### config.mk
export PLATFORM = ihp-sg13g2
export DESIGN_NAME = wireframe_edge_writer
export DESIGN_NICKNAME = d
export VERILOG_FILES = /design/src/rtl/wireframe_edge_writer.sv
export SDC_FILE = /design/constraint.sdc
export NUM_CORES = 1
export LEC_CHECK = 0
export ABC_CLOCK_PERIOD_IN_PS = 4400
export BUFFER_PORTS_ARGS = -buffer_cell sg13g2_buf_2
export CAP_MARGIN = 10
export CORE_ASPECT_RATIO = 1.4
export CORE_MARGIN = 20
export CORE_UTILIZATION = 23
export CTS_BUF_LIST = sg13g2_buf_16
export CTS_CLUSTER_DIAMETER = 50
export DETAILED_ROUTE_END_ITERATION = 8
export PLACE_DENSITY = 0.42
export SLEW_MARGIN = 10
export SYNTH_ARGS = -nofsm -noshare
export SYNTH_HDL_FRONTEND = slang
export SYNTH_SLANG_ARGS = --single-unit
### constraint.sdc
create_clock -name clk -period 4.4 [get_ports clk]
set_input_delay 0.44 -clock clk [delete_from_list [all_inputs] [get_ports clk]]
set_output_delay 0.44 -clock clk [all_outputs]
set_load 0.1 [all_outputs]
### src/rtl/wireframe_edge_writer.sv
// Wireframe SRAM writer: clears the rows a triangle spans, then draws its
// three edges with Bresenham, one SRAM write per cycle.
module wireframe_edge_writer #(
    parameter int unsigned WIDTH  = 640,
    parameter int unsigned HEIGHT = 480,
    parameter int unsigned ADDR_W = 19
) (
    input  logic               clk,
    input  logic               n_rst,
    input  logic               start,
    input  logic signed [15:0] x0,
    input  logic signed [15:0] y0,
    input  logic signed [15:0] x1,
    input  logic signed [15:0] y1,
    input  logic signed [15:0] x2,
    input  logic signed [15:0] y2,
    output logic               busy,
    output logic               done,
    output logic [ADDR_W-1:0]  sram_addr,
    output logic               sram_wdata,
    output logic               sram_we
);
    localparam int unsigned XW = (WIDTH > 1) ? $clog2(WIDTH) : 1;
    localparam int unsigned YW = (HEIGHT > 1) ? $clog2(HEIGHT) : 1;
    localparam logic signed [16:0] Y_LAST = 17'(HEIGHT - 1);

    typedef enum logic [2:0] {S_IDLE, S_INIT, S_CLEAR, S_SETUP, S_DRAW, S_DONE} state_t;

    state_t              state_q, state_d;
    logic signed [15:0]  vx_q [3], vx_d [3];
    logic signed [15:0]  vy_q [3], vy_d [3];
    logic [YW-1:0]       ymax_q, ymax_d, cy_q, cy_d;
    logic [XW-1:0]       cx_q, cx_d;
    logic [1:0]          edge_q, edge_d;
    logic signed [15:0]  xe_q, xe_d, ye_q, ye_d, px_q, px_d, py_q, py_d;
    logic signed [16:0]  dx_q, dx_d, dy_q, dy_d;
    logic                sx_neg_q, sx_neg_d, sy_neg_q, sy_neg_d;
    logic signed [17:0]  err_q, err_d;
    logic                busy_q, busy_d, done_q, done_d, we_q, we_d, wdata_q, wdata_d;
    logic [ADDR_W-1:0]   addr_q, addr_d;

    logic signed [15:0]  ylo, yhi, xs_s, ys_s, xe_s, ye_s;
    logic signed [16:0]  ymin_c, ymax_c, ddx, ddy, dx_abs, dy_neg;
    logic signed [18:0]  e2;
    logic                step_x, step_y, at_end, px_in, py_in;

    // Clipped vertical extent of the latched triangle.
    always_comb begin
        ylo = vy_q[0];
        yhi = vy_q[0];
        for (int i = 1; i < 3; i++) begin
            if (vy_q[i] < ylo) ylo = vy_q[i];
            if (vy_q[i] > yhi) yhi = vy_q[i];
        end
        ymin_c = ylo[15] ? 17'sd0 : $signed({ylo[15], ylo});
        ymax_c = ($signed({yhi[15], yhi}) > Y_LAST) ? Y_LAST : $signed({yhi[15], yhi});
    end

    // Endpoints and deltas of the edge selected by edge_q.
    always_comb begin
        xs_s = vx_q[2];
        ys_s = vy_q[2];
        xe_s = vx_q[0];
        ye_s = vy_q[0];
        case (edge_q)
            2'd0: begin xs_s = vx_q[0]; ys_s = vy_q[0]; xe_s = vx_q[1]; ye_s = vy_q[1]; end
            2'd1: begin xs_s = vx_q[1]; ys_s = vy_q[1]; xe_s = vx_q[2]; ye_s = vy_q[2]; end
            default: ;
        endcase
        ddx    = $signed({xe_s[15], xe_s}) - $signed({xs_s[15], xs_s});
        ddy    = $signed({ye_s[15], ye_s}) - $signed({ys_s[15], ys_s});
        dx_abs = ddx[16] ? -ddx : ddx;
        dy_neg = ddy[16] ? ddy : -ddy;
    end

    // Bresenham step decision from the current (old) error term.
    always_comb begin
        e2     = $signed({err_q, 1'b0});
        step_x = (e2 >= $signed({{2{dy_q[16]}}, dy_q}));
        step_y = (e2 <= $signed({{2{dx_q[16]}}, dx_q}));
        at_end = (px_q == xe_q) && (py_q == ye_q);
    end

    // State and datapath registers, including the registered SRAM port.
    always_ff @(posedge clk or negedge n_rst) begin
        if (!n_rst) begin
            state_q  <= S_IDLE;
            vx_q     <= '{default: '0};
            vy_q     <= '{default: '0};
            ymax_q   <= '0;
            cy_q     <= '0;
            cx_q     <= '0;
            edge_q   <= '0;
            xe_q     <= '0;
            ye_q     <= '0;
            px_q     <= '0;
            py_q     <= '0;
            dx_q     <= '0;
            dy_q     <= '0;
            sx_neg_q <= 1'b0;
            sy_neg_q <= 1'b0;
            err_q    <= '0;
            busy_q   <= 1'b0;
            done_q   <= 1'b0;
            we_q     <= 1'b0;
            wdata_q  <= 1'b0;
            addr_q   <= '0;
        end else begin
            state_q  <= state_d;
            vx_q     <= vx_d;
            vy_q     <= vy_d;
            ymax_q   <= ymax_d;
            cy_q     <= cy_d;
            cx_q     <= cx_d;
            edge_q   <= edge_d;
            xe_q     <= xe_d;
            ye_q     <= ye_d;
            px_q     <= px_d;
            py_q     <= py_d;
            dx_q     <= dx_d;
            dy_q     <= dy_d;
            sx_neg_q <= sx_neg_d;
            sy_neg_q <= sy_neg_d;
            err_q    <= err_d;
            busy_q   <= busy_d;
            done_q   <= done_d;
            we_q     <= we_d;
            wdata_q  <= wdata_d;
            addr_q   <= addr_d;
        end
    end

    // Next state and datapath updates.
    always_comb begin
        state_d  = state_q;
        vx_d     = vx_q;
        vy_d     = vy_q;
        ymax_d   = ymax_q;
        cy_d     = cy_q;
        cx_d     = cx_q;
        edge_d   = edge_q;
        xe_d     = xe_q;
        ye_d     = ye_q;
        px_d     = px_q;
        py_d     = py_q;
        dx_d     = dx_q;
        dy_d     = dy_q;
        sx_neg_d = sx_neg_q;
        sy_neg_d = sy_neg_q;
        err_d    = err_q;
        case (state_q)
            S_IDLE: begin
                if (start) begin
                    vx_d[0] = x0; vx_d[1] = x1; vx_d[2] = x2;
                    vy_d[0] = y0; vy_d[1] = y1; vy_d[2] = y2;
                    state_d = S_INIT;
                end
            end
            S_INIT: begin
                if (ymin_c > ymax_c) begin
                    edge_d  = 2'd0;
                    state_d = S_SETUP;
                end else begin
                    cy_d    = YW'(ymin_c);
                    ymax_d  = YW'(ymax_c);
                    cx_d    = '0;
                    state_d = S_CLEAR;
                end
            end
            S_CLEAR: begin
                if (cx_q == XW'(WIDTH - 1)) begin
                    cx_d = '0;
                    if (cy_q == ymax_q) begin
                        edge_d  = 2'd0;
                        state_d = S_SETUP;
                    end else begin
                        cy_d = cy_q + YW'(1);
                    end
                end else begin
                    cx_d = cx_q + XW'(1);
                end
            end
            S_SETUP: begin
                px_d     = xs_s;
                py_d     = ys_s;
                xe_d     = xe_s;
                ye_d     = ye_s;
                dx_d     = dx_abs;
                dy_d     = dy_neg;
                sx_neg_d = !(xs_s < xe_s);
                sy_neg_d = !(ys_s < ye_s);
                err_d    = $signed({dx_abs[16], dx_abs}) + $signed({dy_neg[16], dy_neg});
                state_d  = S_DRAW;
            end
            S_DRAW: begin
                if (at_end) begin
                    if (edge_q == 2'd2) begin
                        state_d = S_DONE;
                    end else begin
                        edge_d  = edge_q + 2'd1;
                        state_d = S_SETUP;
                    end
                end else begin
                    err_d = err_q
                          + (step_x ? $signed({dy_q[16], dy_q}) : 18'sd0)
                          + (step_y ? $signed({dx_q[16], dx_q}) : 18'sd0);
                    if (step_x) px_d = sx_neg_q ? px_q - 16'sd1 : px_q + 16'sd1;
                    if (step_y) py_d = sy_neg_q ? py_q - 16'sd1 : py_q + 16'sd1;
                end
            end
            S_DONE:  state_d = S_IDLE;
            default: state_d = S_IDLE;
        endcase
    end

    // Outputs for the state being entered, so each write lands in its own state's cycle.
    always_comb begin
        busy_d  = 1'b0;
        done_d  = 1'b0;
        we_d    = 1'b0;
        wdata_d = 1'b0;
        addr_d  = '0;
        px_in   = !px_d[15] && ({16'd0, px_d} < 32'(WIDTH));
        py_in   = !py_d[15] && ({16'd0, py_d} < 32'(HEIGHT));
        case (state_d)
            S_IDLE: ;
            S_CLEAR: begin
                busy_d = 1'b1;
                we_d   = 1'b1;
                addr_d = ADDR_W'(cy_d) * ADDR_W'(WIDTH) + ADDR_W'(cx_d);
            end
            S_DRAW: begin
                busy_d  = 1'b1;
                wdata_d = 1'b1;
                if (px_in && py_in) begin
                    we_d   = 1'b1;
                    addr_d = ADDR_W'(py_d[YW-1:0]) * ADDR_W'(WIDTH) + ADDR_W'(px_d[XW-1:0]);
                end
            end
            S_DONE: begin
                busy_d = 1'b1;
                done_d = 1'b1;
            end
            default: busy_d = 1'b1;
        endcase
    end

    assign busy       = busy_q;
    assign done       = done_q;
    assign sram_we    = we_q;
    assign sram_wdata = wdata_q;
    assign sram_addr  = addr_q;

endmodule

* After elaboration in Yosys (flattened, before gate mapping)
Index checks and enable logic that the tools add are counted.
Word-level totals: input bits 99, output and inout bits 23, flip-flop bits (word level) 270, logic and storage cells 143
Cells by class: reductions and logical operators 17, add/sub/neg operators 16, bitwise operators 1, mux-type cells 51, order comparisons 12, multiply operators 2, equality and inequality tests 19
Operators by type and width (number):
- $pmux 16 s2 | 6
- $mux 16 | 10
- $lt 16x16->1 | 4
- $mux 18 | 3
- $mux 17 | 3
- $add 19x10->19 | 2
- $pmux 19 s2 | 1
- $add 18x18->18 | 2
- $pmux 18 s2 | 1
- $neg 17->17 | 2
- $sub 16x16->17 | 2
- $add 16x2->16 const B | 2
- $eq 16x16->1 | 2
- $gt 16x16->1 | 2
- $sub 16x2->16 const B | 2
- $mux 9 | 3
- $mul 9x3->12 const B | 2
- $mux 10 | 2
- $pmux 10 s2 | 1
- $ge 19x17->1 | 1
- $le 19x17->1 | 1
- $mux 19 | 1
- $add 17x17->18 | 1
- $pmux 9 s2 | 1
- 31 further kinds | 61

* Logic depth before layout (Yosys ltp)
Gate-level depths: netlist of the first run.
depth after elaboration 12, depth in mapped cells 39, depth with buffers taken out 26

* Worst setup path before layout of the first run
No wires, ideal clock.
path type register to register, from register vy_q[23] in the netlist's numbering, to register addr_q[16] (netlist: sram_addr[16]), cell stages (with the launch flop) 38, path buffers 12, data arrival time 3966 ps, setup time 126 ps, period minus slack after synthesis 4093 ps, path slack 307 ps, data required time 4274 ps, cell sequence dfrbpq_1 > buf_8 > nand2b_2 > a221oi_1 > nand2_1 > a221oi_1 > a21oi_2 > buf_8 > o21ai_1 > buf_8 > buf_16 > mux2_1 > a22oi_1 > buf_2 > a21o_2 > buf_8 > nand3_1 > a221oi_1 > [2 not listed] > a21o_2 > and4_1 > buf_8 > a21oi_1 > buf_4 > a21oi_2 > and2_1 > buf_8 > inv_8 > buf_16 > nor3_1 > a22oi_1 > a221oi_1 > buf_1 > nand3_1 > o21ai_1 > xnor2_1 > o21ai_1
On the way: longest elaborated chain between the ends 12, elaborated cells between the ends (all ways) 31, those cells by class add/sub: 2; mul: 2; order compare: 7; eq/ne: 2; mux: 16; reduce/logical: 2
RTL lines:
- start: declaration | line 31 | logic signed [15:0] vy_q [3], vy_d [3];
- start signal: assignment | line 111 | vy_q <= vy_d;
- $gt 16x16->1 | line 53 | if (vy_q[i] > yhi) yhi = vy_q[i];
- $mux 16 | line 53
- $gt 16x16->1 | line 53
- $mux 16 | line 53
- $gt 16x10->1 | line 56 | ymax_c = ($signed({yhi[15], yhi}) > Y_LAST) ? Y_LAST : $signed({yhi[15], yhi});
- $mux 17 | line 56
- $gt 16x17->1 | line 160 | if (ymin_c > ymax_c) begin
- $mux 9 (*) | line 160
- $pmux 9 s2 (*) | line 151 | case (state_q)
- named net cy_d[2] | line 32 | logic [YW-1:0] ymax_q, ymax_d, cy_q, cy_d;
- $mul 9x3->12 (*) | line 230 | addr_d = ADDR_W'(cy_d) * ADDR_W'(WIDTH) + ADDR_W'(cx_d);
- $add 19x10->19 (*) | line 230
- $pmux 19 s2 (*) | line 225 | case (state_d)
- named net addr_d[16] | line 40 | logic [ADDR_W-1:0] addr_q, addr_d;
- end signal: assignment | line 129 | addr_q <= addr_d;
- end: declaration | line 40
The timed path passes the listed nets; every way through them passes the cells marked *. A chain may end at the register's enable or synchronous reset.

* Final worst setup path of the first run
from register vy_q[20] in the netlist's numbering, to register addr_q[17] (netlist: sram_addr[17])
On the way: longest elaborated chain between the ends 12, elaborated cells between the ends (all ways) 31, those cells by class add/sub: 2; mul: 2; order compare: 7; eq/ne: 2; mux: 16; reduce/logical: 2
RTL lines (line):
- $gt 16x16->1 | 53
- $mux 16 | 53
- $gt 16x16->1 | 53
- $mux 16 | 53
- $gt 16x10->1 | 56
- $mux 17 | 56
- $gt 16x17->1 | 160
- $mux 9 | 160
- $pmux 9 s2 | 151
- $mul 9x3->12 | 230
- $add 19x10->19 | 230
- $pmux 19 s2 (*) | 225
- named net addr_d[17] | 40
Marks and branches as above.

==> results.md, run 1 <==
* HPWL after DPL at 119000 um
* Iter 0 DRT Violations at 1553
* CP arrival at 4.53 ns
* Min Tclk post-route at 4.34 ns
* Switch share at 16.1%
* First-pass GRT wire length at 205000 um
* Hold EP: ye_q[6]
* CTS clk-pin slew, worst paths at 0.02 ns
* Filler instances at 14200
* Syn_nets at 3753
* FF+latch area at 13200 um^2
* Clock power frac at 51.3%
* Post-route clock period utilization at 98.6%
* Metal3 Track Usage GR at 9.66%
* Final Instance Count excl. Fillers at 4285
* Metal2 GRT Util at 20.8%
* Antenna cells at 0
* Final core occ at 27.3%
* FF-to-FF path depth at 34
* Skew final at 0.0150 ns
* Number of global-route vias before repair at 26500
* First-pass iteration count of the detailed router at 5
* DR vias at 27200
* Worst setup SP type: register
* Status: complete, no violations
* Root buffer cell: buf_16
* Sequential cell area fraction in the yosys report at 28.1%
* CTS sink cnt at 269
* MaxCap Viol Count at 0
* DRC viols at 0
* I/O pins at 122
* Slew HR at 63.6%
* Critical path class: reg2reg
* Synth Flop Type: dfrbpq_1
* Syn avg cell area at 12.8 um^2
* Core Region at 202000 um^2
* Share of cells above drive strength 1 at 10.9%
* Post-Place Worst Slack at -0.323 ns
* Later-pin clock latency in the skew report at 0.32 ns
* IO Port Bufs at 121
* Peak supply drop at 6.18 mV
* Gr usage total at 7.47%
* Mapped cell area at 46900 um^2
* Yosys Warn Count at 1
* Worst Path Max Fanout at 8
* Area leader, netlist: dfrbpq_1
* CP max-delay cell: nor2_1
* Hold/Removal Path Class: reg2reg
* Worst r2r src: vy_q[20]
* P_leak at 9.38 uW
* Die area at 242000 um^2
* Hold Path Depth at 2
* TritonCTS Buffers at 59
* Post-Route WL at 141000 um
* Req. time, crit path at 4.59 ns
* Cell Pwr Density at 126 nW/um^2
* RSZ-0062 raised after global routing: yes
* Least-Margin Pin Slew at 0.914 ns
* Internal power at 5800 uW
* Area of the multi-input gates at 29100 um^2
* Area contributors post-synth: dfrbpq_1 (28%), mux2_1 (7.8%), o21ai_1 (7.1%)
* Synth cell types at 44
* Grt total ovfl at 0
* Initial Util at 23.3%
* P_sw at 1120 uW
* Slew Limit Fails at 0
* Nets at 4345
* CP max stage delay at 0.20 ns
* R2R Setup Slk at 0.06 ns
* Largest net degree at the start of global routing at 9
* Part of the power in registers at 47.6%
* Chip width at 422 um
* Min-Delay Startpoint: ye_q[6]
* Rows at 140
* Grt peak-use layer: Metal2
* Vias/cell at 6.34
* Combinational power share at 1.1%
* Routability cong. at 0.488
* Synth-to-layout area growth at 17.4%
* F_max at 230 MHz
* Post-route setup slack at 0.0600 ns
* Final Hold Vio Count at 0
* Metal4 Track Usage GR at 0.575%
* Post-Place Cells at 4110
* Max-fanout violation count at 0
* CTS tree: built
* R2r endpoint: sram_addr[17]
* Antenna viol nets, final at 0
* Cell with the most instances after synthesis: nand2_1
* Initial antenna violation count at 2
* Synth top area share at 28.1%
* Commonest cells post-synth: nand2_1 (443), o21ai_1 (367), buf_1 (317)
* Final Setup Violations at 0
* Die H at 574 um
* Number of synthesized register bits at 269
* Clock Tree Buf Depth at 3
* CTS H-tree depth at 3
* Critical path capture point type: register
* Avg WL per Cell at 33.0 um
* Tapcells at 0
* Cells after Synth at 3654
-- metal layers --
metal   vias to the layer above  routed length [um]
Metal1                    13800                   -
Metal2                    12600               82600
Metal3                      742               51400
Metal4                        4                7430
Metal5                        -                  61
-- stage by stage --
step	setup TNS, ns	power, uW	area [um^2]	hold WS, ns
floorplan	0	3320	46900	0.270
global placement	-3.00	3400	50300	0.279
detailed placement	-2.77	3400	50300	0.285
CTS	0	6950	54400	0.214
global route	-1.39	7060	55100	0.197
finish	0	6920	55100	0.289
-- flip-flops by register name, indices dropped and copies added, names as in the netlist, 2 cells and up --
signal / cells
sram_addr: 19
vy_q: 48
edge_q: 2
xe_q: 16
state_q: 3
vx_q: 48
dx_q: 16
ye_q: 16
ymax_q: 9
err_q: 18
cx_q: 10
dy_q: 17
cy_q: 9
py_q: 16
px_q: 16
-- cells by family after synthesis --
group	after synthesis	share of synthesized area [%]
mux	203	7.90
xor+xnor	273	8.45
simple gates	1459	26.7
compound gates	855	18.3
flops	269	28.1
buf+inv	595	10.6
-- critical path, delay by kind of cell (launching register included) --
family	cells	cell delay (ns)
and+or+nand+nor	11	1.34
buffers and inverters	11	1.20
AOI/OAI and AO/OA	9	1.10
xor gates and xnor gates	2	0.25
DFF	1	0.18
muxes	1	0.11
-- worst max path at each step --
stage / startpoint / slack (ns) / end
2_1_floorplan: vy_q[23] / 0.31 / sram_addr[16]
3_3_place_gp: vy_q[34] / -0.34 / sram_addr[17]
3_5_place_dp: vy_q[34] / -0.32 / sram_addr[17]
4_1_cts: edge_q[1] / 0.003 / err_q[16]
5_1_grt: vy_q[42] / -0.27 / sram_addr[17]
6_report: vy_q[20] / 0.06 / sram_addr[17]
-- power by group through the flow --
stage	registers (uW)	logic, uW	clock network [uW]
2_1_floorplan	3320	0.457	0
3_5_place_dp	3320	82.5	0
5_1_grt	3290	89.0	3680
3_3_place_gp	3320	82.5	0
4_1_cts	3290	82.7	3570
6_report	3300	78.4	3550
-- what timing repair did --
action / in CTS / in global routing
endpoints found under the setup margin: 29 / 39
setup buffers: 47 / 39
pin swaps: 20 / 80
hold buffers: 0 / 0
cloned: 0 / 0
gates resized for setup: 34 / 94
-- final cells by class --
| cell class | count | share of cell area (%) |
|---|---|---|
| inverters | 147 | 1.51 |
| multi-input cells | 2790 | 52.8 |
| repair buffers | 979 | 15.2 |
| clock buffers | 74 | 6.10 |
| clock inverters | 26 | 0.395 |
| flip-flops and latches | 269 | 24.0 |
-- cells in the final DEF (no fill, tap or decap), drive strengths merged --
cell	instances
a21o	83
a21oi	272
a221oi	60
a22oi	73
and2	89
and3	17
and4	12
buf	1053
dfrbpq	269
inv	173
mux2	202
mux4	1
nand2	444
nand2b	88
nand3	96
nand3b	27
nand4	54
nor2	300
nor2b	96
nor3	110
nor4	56
o21ai	367
or2	37
or3	18
or4	15
xnor2	217
xor2	56
Power figures use the tool's default switching activity.
==> run 2, diff against run 1 <==
--- a/config.mk
+++ b/config.mk
@@ -5,6 +5,7 @@
 export SDC_FILE = /design/constraint.sdc
 export NUM_CORES = 1
 export LEC_CHECK = 0
+export ABC_AREA = 1
 export ABC_CLOCK_PERIOD_IN_PS = 4400
 export BUFFER_PORTS_ARGS = -buffer_cell sg13g2_buf_2
 export CAP_MARGIN = 10
==> run 2 against run 1 <==
  * The flow now finishes with violations (setup timing)
  * Non-clock buffer count fell by 60
  * Critical path depth up 11
  * Synthesized cell count decreased by 15%
  * Combinational power is 2.8% lower
  * Maximum frequency decreased by 3.2%
  * Clock power down 1%
  * Power fell by 1.9%
  * Hold slack gained 0.0098 ns
  * Die area down 16%
  * Largest power group unchanged
==> results.md, run 2 <==
* Switch share at 15.8%
* Violated checks: setup timing
* Commonest cells post-synth: nand2_1 (501), inv_1 (378), nor2_1 (365)
* Die area at 203000 um^2
* Filler instances at 11700
* Final core occ at 28.7%
* FF+latch area at 13200 um^2
* Vias/cell at 5.66
* Number of synthesized register bits at 269
* Die H at 525 um
* Worst setup SP type: register
* Post-route setup slack at -0.0832 ns
* Antenna cells at 0
* Largest net degree at the start of global routing at 9
* Least-Margin Pin Slew at 0.869 ns
* Hold Path Depth at 2
* CTS sink cnt at 269
* Chip width at 386 um
* Synth top area share at 34.1%
* Req. time, crit path at 4.58 ns
* Combinational power share at 1.1%
* Syn_nets at 3196
* DR vias at 21900
* Post-Route WL at 109000 um
* Later-pin clock latency in the skew report at 0.30 ns
* Gr usage total at 6.94%
* Post-route cell area at 47700 um^2
* Area leader, netlist: dfrbpq_1
* MaxCap Viol Count at 0
* Mapped cell area at 38600 um^2
* CP arrival at 4.66 ns
* Iter 0 DRT Violations at 1274
* Metal2 GRT Util at 19.1%
* Max-fanout violation count at 0
* Min Tclk post-route at 4.48 ns
* Critical path class: reg2reg
* IO Port Bufs at 121
* Syn avg cell area at 12.5 um^2
* Cells after Synth at 3097
* Cell mode on critical path: nand2_2
* Cell Pwr Density at 142 nW/um^2
* Status: complete, but fails checks
* Area of the multi-input gates at 21200 um^2
* Post-route clock period utilization at 102%
* I/O pins at 122
* Initial Util at 23.3%
* Metal4 Track Usage GR at 0.482%
* Clock power frac at 51.5%
* Initial antenna violation count at 0
* DRC viols at 0
* Synth Flop Type: dfrbpq_1
* WHS at 0.299 ns
* Worst Path Max Fanout at 8
* Peak supply drop at 4.66 mV
* Worst r2r src: vy_q[31]
* First-pass iteration count of the detailed router at 5
* Slew HR at 65.3%
* Synth-to-layout area growth at 23.4%
* F_max at 223 MHz
* CP max stage delay at 0.31 ns
* HPWL after DPL at 92000 um
* Post-Place Cells at 3654
* Hold/Removal Path Class: reg2reg
* Placement Cell Area at 42500 um^2
* Tapcells at 0
* Final Setup Violations at 5
* P_sw at 1070 uW
* RSZ-0062 raised after global routing: yes
* Min-Delay Startpoint: ymax_q[5]
* Internal power at 5710 uW
* Synth cell types at 39
* First-pass GRT wire length at 159000 um
* Rows at 127
* Antenna viol nets, final at 0
* Metal3 Track Usage GR at 9.22%
* Final Instance Count excl. Fillers at 3875
* Routability cong. at 0.516
* Share of cells above drive strength 1 at 13.7%
* Nets at 3940
* Final Hold Vio Count at 0
* Sequential cell area fraction in the yosys report at 34.1%
* Final total power at 6790 uW
* Grt total ovfl at 0
* TritonCTS Buffers at 58
* Part of the power in registers at 47.3%
* Skew final at 0.0121 ns
* Most frequent cells in the layout: buf_1 (713), nand2_1 (441), inv_1 (373)
* Cell with the most instances after synthesis: nand2_1
* CP max-delay cell: a221oi_1
* Yosys Warn Count at 1
* CTS Hold Bufs at 0
* Root buffer cell: buf_16
* Clock Tree Buf Depth at 3
* Area contributors post-synth: dfrbpq_1 (34%), nand2_1 (9.4%), nor2_1 (6.9%)
* FF-to-FF path depth at 45
* R2r endpoint: sram_addr[18]
* Core Region at 166000 um^2
* R2R Setup Slk at -0.08 ns
* Avg WL per Cell at 28.3 um
* CTS clk-pin slew, worst paths at 0.02 ns
* CTS H-tree depth at 3
* CTS tree: built
* Number of global-route vias before repair at 21300
* P_leak at 7.59 uW
* Hold EP: ymax_q[5]
* Critical path capture point type: register
* Commonest non-fill, non-tap cell in the layout: buf_1
* Grt peak-use layer: Metal2
* Slew Limit Fails at 0
[run 2: cell types whose count changed after synthesis, sizes merged, moves of 79 or more]
cell,before,now
inv,147,401
buf,448,235
o21ai,367,190
nor2,300,379
mux2,202,56
nor3,110,21
xnor2,217,126
nand2,444,562
[run 2: worst max-delay path: cells and delay by family, from the launching register on]
family,cells,cell delay (ns)
compound gates,4,0.63
buf+inv,8,0.74
flops,1,0.19
simple gates,33,2.82
[run 2: area by class of cell]
type                            instances  area share, %
Multi-Input combinational cell       2192           44.4
Sequential cell                       269           27.7
Clock buffer                           74           7.04
Inverter                              401           4.78
Clock inverter                         20          0.388
Timing Repair Buffer                  919           15.7
[run 2: power by group through the flow]
| stage | registers, uW | logic, uW | clock network, uW |
|---|---|---|---|
| floorplan | 3240 | 0.347 | 0 |
| global placement | 3240 | 79.3 | 0 |
| detailed placement | 3240 | 79.0 | 0 |
| CTS | 3210 | 79.2 | 3530 |
| global route | 3210 | 85.6 | 3640 |
| finish | 3210 | 76.2 | 3500 |
[run 2: cell families (layout without fill, tap and decap cells)]
family                 after synthesis  count (layout)  synth area share, %
AND/OR/NAND/NOR                   1353            1353                 28.6
multiplexers                        56              56                 2.63
buffers and inverters              636            1414                 12.1
AO/OA/AOI/OAI                      585             585                 15.2
XOR/XNOR                           198             198                 7.44
flip-flops                         269             269                 34.1
[run 2: what timing repair did]
| action | in CTS | in global routing |
|---|---|---|
| setup endpoints to repair | 6 | 37 |
| setup buffers | 62 | 77 |
| pin swaps | 8 | 92 |
| gates cloned | 0 | 0 |
| gates resized for setup | 11 | 160 |
[run 2: worst max path at each step]
stage                  start             to  slack, ns  cells after the start
floorplan           vy_q[42]  sram_addr[18]       0.22                     61
global route        vy_q[31]  sram_addr[17]      -0.45                     52
global placement    vy_q[44]  sram_addr[18]      -0.08                     47
CTS                 vy_q[17]  sram_addr[17]      0.002                     48
detailed placement  vy_q[44]  sram_addr[17]       -0.1                     48
finish              vy_q[31]  sram_addr[18]      -0.08                     45
[run 2: through the flow]
stage | setup TNS [ns] | worst slack [ns]
6_report | -0.251 | -0.0832
5_1_grt | -3.71 | -0.449
4_1_cts | 0 | 0.00222
3_5_place_dp | -0.413 | -0.0957
3_3_place_gp | -0.284 | -0.0832
2_1_floorplan | 0 | 0.225
[run 2: layer usage]
layer	share of wire [%]	vias to the layer above	routed length (um)
Metal1	-	11700	-
Metal2	59	9771	64400
Metal3	36	500	39800
Metal4	4.9	2	5310
Metal5	0.0027	-	3
==> run 3, diff against run 2 <==
--- a/config.mk
+++ b/config.mk
@@ -16,6 +16,7 @@
 export CTS_CLUSTER_DIAMETER = 50
 export DETAILED_ROUTE_END_ITERATION = 8
 export PLACE_DENSITY = 0.42
+export SETUP_SLACK_MARGIN = 0.5
 export SLEW_MARGIN = 10
 export SYNTH_ARGS = -nofsm -noshare
 export SYNTH_HDL_FRONTEND = slang
==> run 3 against run 2 <==
  * The run still ends with setup timing unresolved
  * Clock-buffer cell count grew 5
  * Register-to-register slack lost 0.42 ns
  * Cell count grew 5.1%
  * Hold slack gained 0.0029 ns
  * Combinational power shrank 2%
  * Sequential cell count is the same
  * Clock power grew 5%
  * Power grew 2.7%
  * Non-clock buffer count grew 190
  * Core utilization grew 1.4 points
  * Highest routed layer is now Metal4
  * Critical path type unchanged
  * Routed wire length grew 2.5%
  * Sequential share of layout area shrank 1.3 points
==> results.md, run 3 (synthesis results as in run 2) <==
* Status: complete, but fails checks
* Violated checks: setup timing
* Clock power frac at 52.8%
* CP max-delay cell: a221oi_1
* Switch share at 15.7%
* Max-fanout violation count at 0
* Grt total ovfl at 0
* F_max at 204 MHz
* Antenna viol nets, final at 0
* CTS H-tree depth at 3
* Worst setup SP type: register
* Min Tclk post-route at 4.90 ns
* Post-Route WL at 112000 um
* HPWL after DPL at 92400 um
* Nets at 4131
* Slew Limit Fails at 0
* Number of global-route vias before repair at 21900
* First-pass GRT wire length at 163000 um
* DR vias at 22900
* I/O pins at 122
* Setup TNS at -3.93 ns
* Cell mode on critical path: buf_1
* IO Port Bufs at 121
* Critical path capture point type: register
* Most frequent cells in the layout: buf_1 (846), nand2_1 (419), inv_1 (374)
* Part of the power in registers at 46.1%
* Cell Pwr Density at 139 nW/um^2
* Worst Path Max Fanout at 4
* Routability cong. at 0.521
* Hold/Removal Path Class: reg2reg
* Vias/cell at 5.62
* Skew final at 0.0157 ns
* Chip width at 386 um
* Iter 0 DRT Violations at 1420
* Synth-to-layout area growth at 29.5%
* Combinational power share at 1.1%
* Die H at 525 um
* RSZ-0062 raised after global routing: yes
* CTS tree: built
* Tapcells at 0
* Final Setup Violations at 12
* Initial antenna violation count at 0
* Final core occ at 30.1%
* Commonest non-fill, non-tap cell in the layout: buf_1
* Share of cells above drive strength 1 at 15.6%
* Root buffer cell: buf_16
* First-pass iteration count of the detailed router at 5
* Avg WL per Cell at 27.6 um
* Die area at 203000 um^2
* CTS clk-pin slew, worst paths at 0.03 ns
* P_leak at 7.48 uW
* Final Hold Vio Count at 0
* Gr usage total at 7.07%
* Least-Margin Pin Slew at 0.924 ns
* Post-route clock period utilization at 111%
* Peak supply drop at 5.74 mV
* Delay-heaviest family, CP: buffers and inverters
* Worst path bufs/invs at 44
* CTS sink cnt at 269
* Post-Place Worst Slack at -0.266 ns
* Internal power at 5870 uW
* Rows at 127
* Req. time, crit path at 4.56 ns
* CP arrival at 5.06 ns
* CP max stage delay at 0.25 ns
* Core Region at 166000 um^2
* DRC viols at 0
* Largest net degree at the start of global routing at 9
* Later-pin clock latency in the skew report at 0.30 ns
* P_sw at 1090 uW
* Clock Tree Buf Depth at 3
* Critical path class: reg2reg
* MaxCap Viol Count at 0
* TritonCTS Buffers at 59
* Post-route setup slack at -0.500 ns
* Initial Util at 23.3%
* Slew HR at 63.1%
==> run 3: cell types whose count changed in the layout (fill, tap and decap cells not counted), moves of 18 or more <==
cell,delta
a21oi_1,-18
a21oi_2,+18
buf_1,+133
buf_2,+48
nand2_1,-22
nand2_2,+22
==> run 3: worst paths after layout <==
check	from	endpoint	slack, ns	cells past startpoint
setup reg to reg	vy_q[31]	ymax_q[3]	-0.50	59
max in group asynchronous	n_rst	vx_q[44]	2.74	6
hold reg to reg	dx_q[10]	dx_q[10]	0.30	2
min in group asynchronous	n_rst	px_q[4]	0.61	2
setup / recovery	vy_q[31]	ymax_q[3]	-0.50	59
hold / removal	dx_q[10]	dx_q[10]	0.30	2
==> run 3: area by class of cell <==
class,instances,area (um^2)
inverter,401,2290
clock buffer,79,3580
clock inverter,21,174
sequential,269,13200
fill,11500,116000
timing repair buffer,1109,9380
antenna,1,5.44
multi-input combinational,2192,21400
==> run 3: power groups by stage <==
stage	sequential [uW]	combinational, uW	clock (uW)
floorplan	3240	0.348	0
global placement	3240	77.7	0
detailed placement	3240	77.1	0
CTS	3210	77.4	3710
global route	3210	83.5	3820
finish	3210	74.5	3680
==> run 3: stage by stage <==
step                hold WS (ns)  cells  power (uW)  cell area (um^2)
floorplan                  0.276   3097        3240             38700
global placement           0.295   3666        3320             42600
detailed placement         0.294   3666        3320             42600
CTS                        0.227   4007        7000             49000
global route               0.209   4071        7120             50000
finish                     0.301   4072        6970             50000
==> run 3: worst reg2reg max path, delay by kind of cell (launching register included) <==
family,cells,stage delay [ns]
buffers and inverters,44,3.24
and+or+nand+nor,12,0.80
AOI/OAI and AO/OA,3,0.52
DFF,1,0.19
==> run 3: routing by layer <==
| metal | routed length, um | GRT usage (%) | part of all wire, % | up-vias |
|---|---|---|---|---|
| Metal1 | - | - | - | 12000 |
| Metal2 | 65700 | 19.7 | 58 | 10200 |
| Metal3 | 40400 | 9.25 | 36 | 642 |
| Metal4 | 6170 | 0.457 | 5.5 | 0 |
| Metal5 | 0 | 0 | 0 | - |
==> run 3: what timing repair did <==
item	CTS	global route
setup buffers	241	64
pin swaps	70	86
hold buffers	0	0
resized for setup	158	126
setup endpoints to repair	49	73
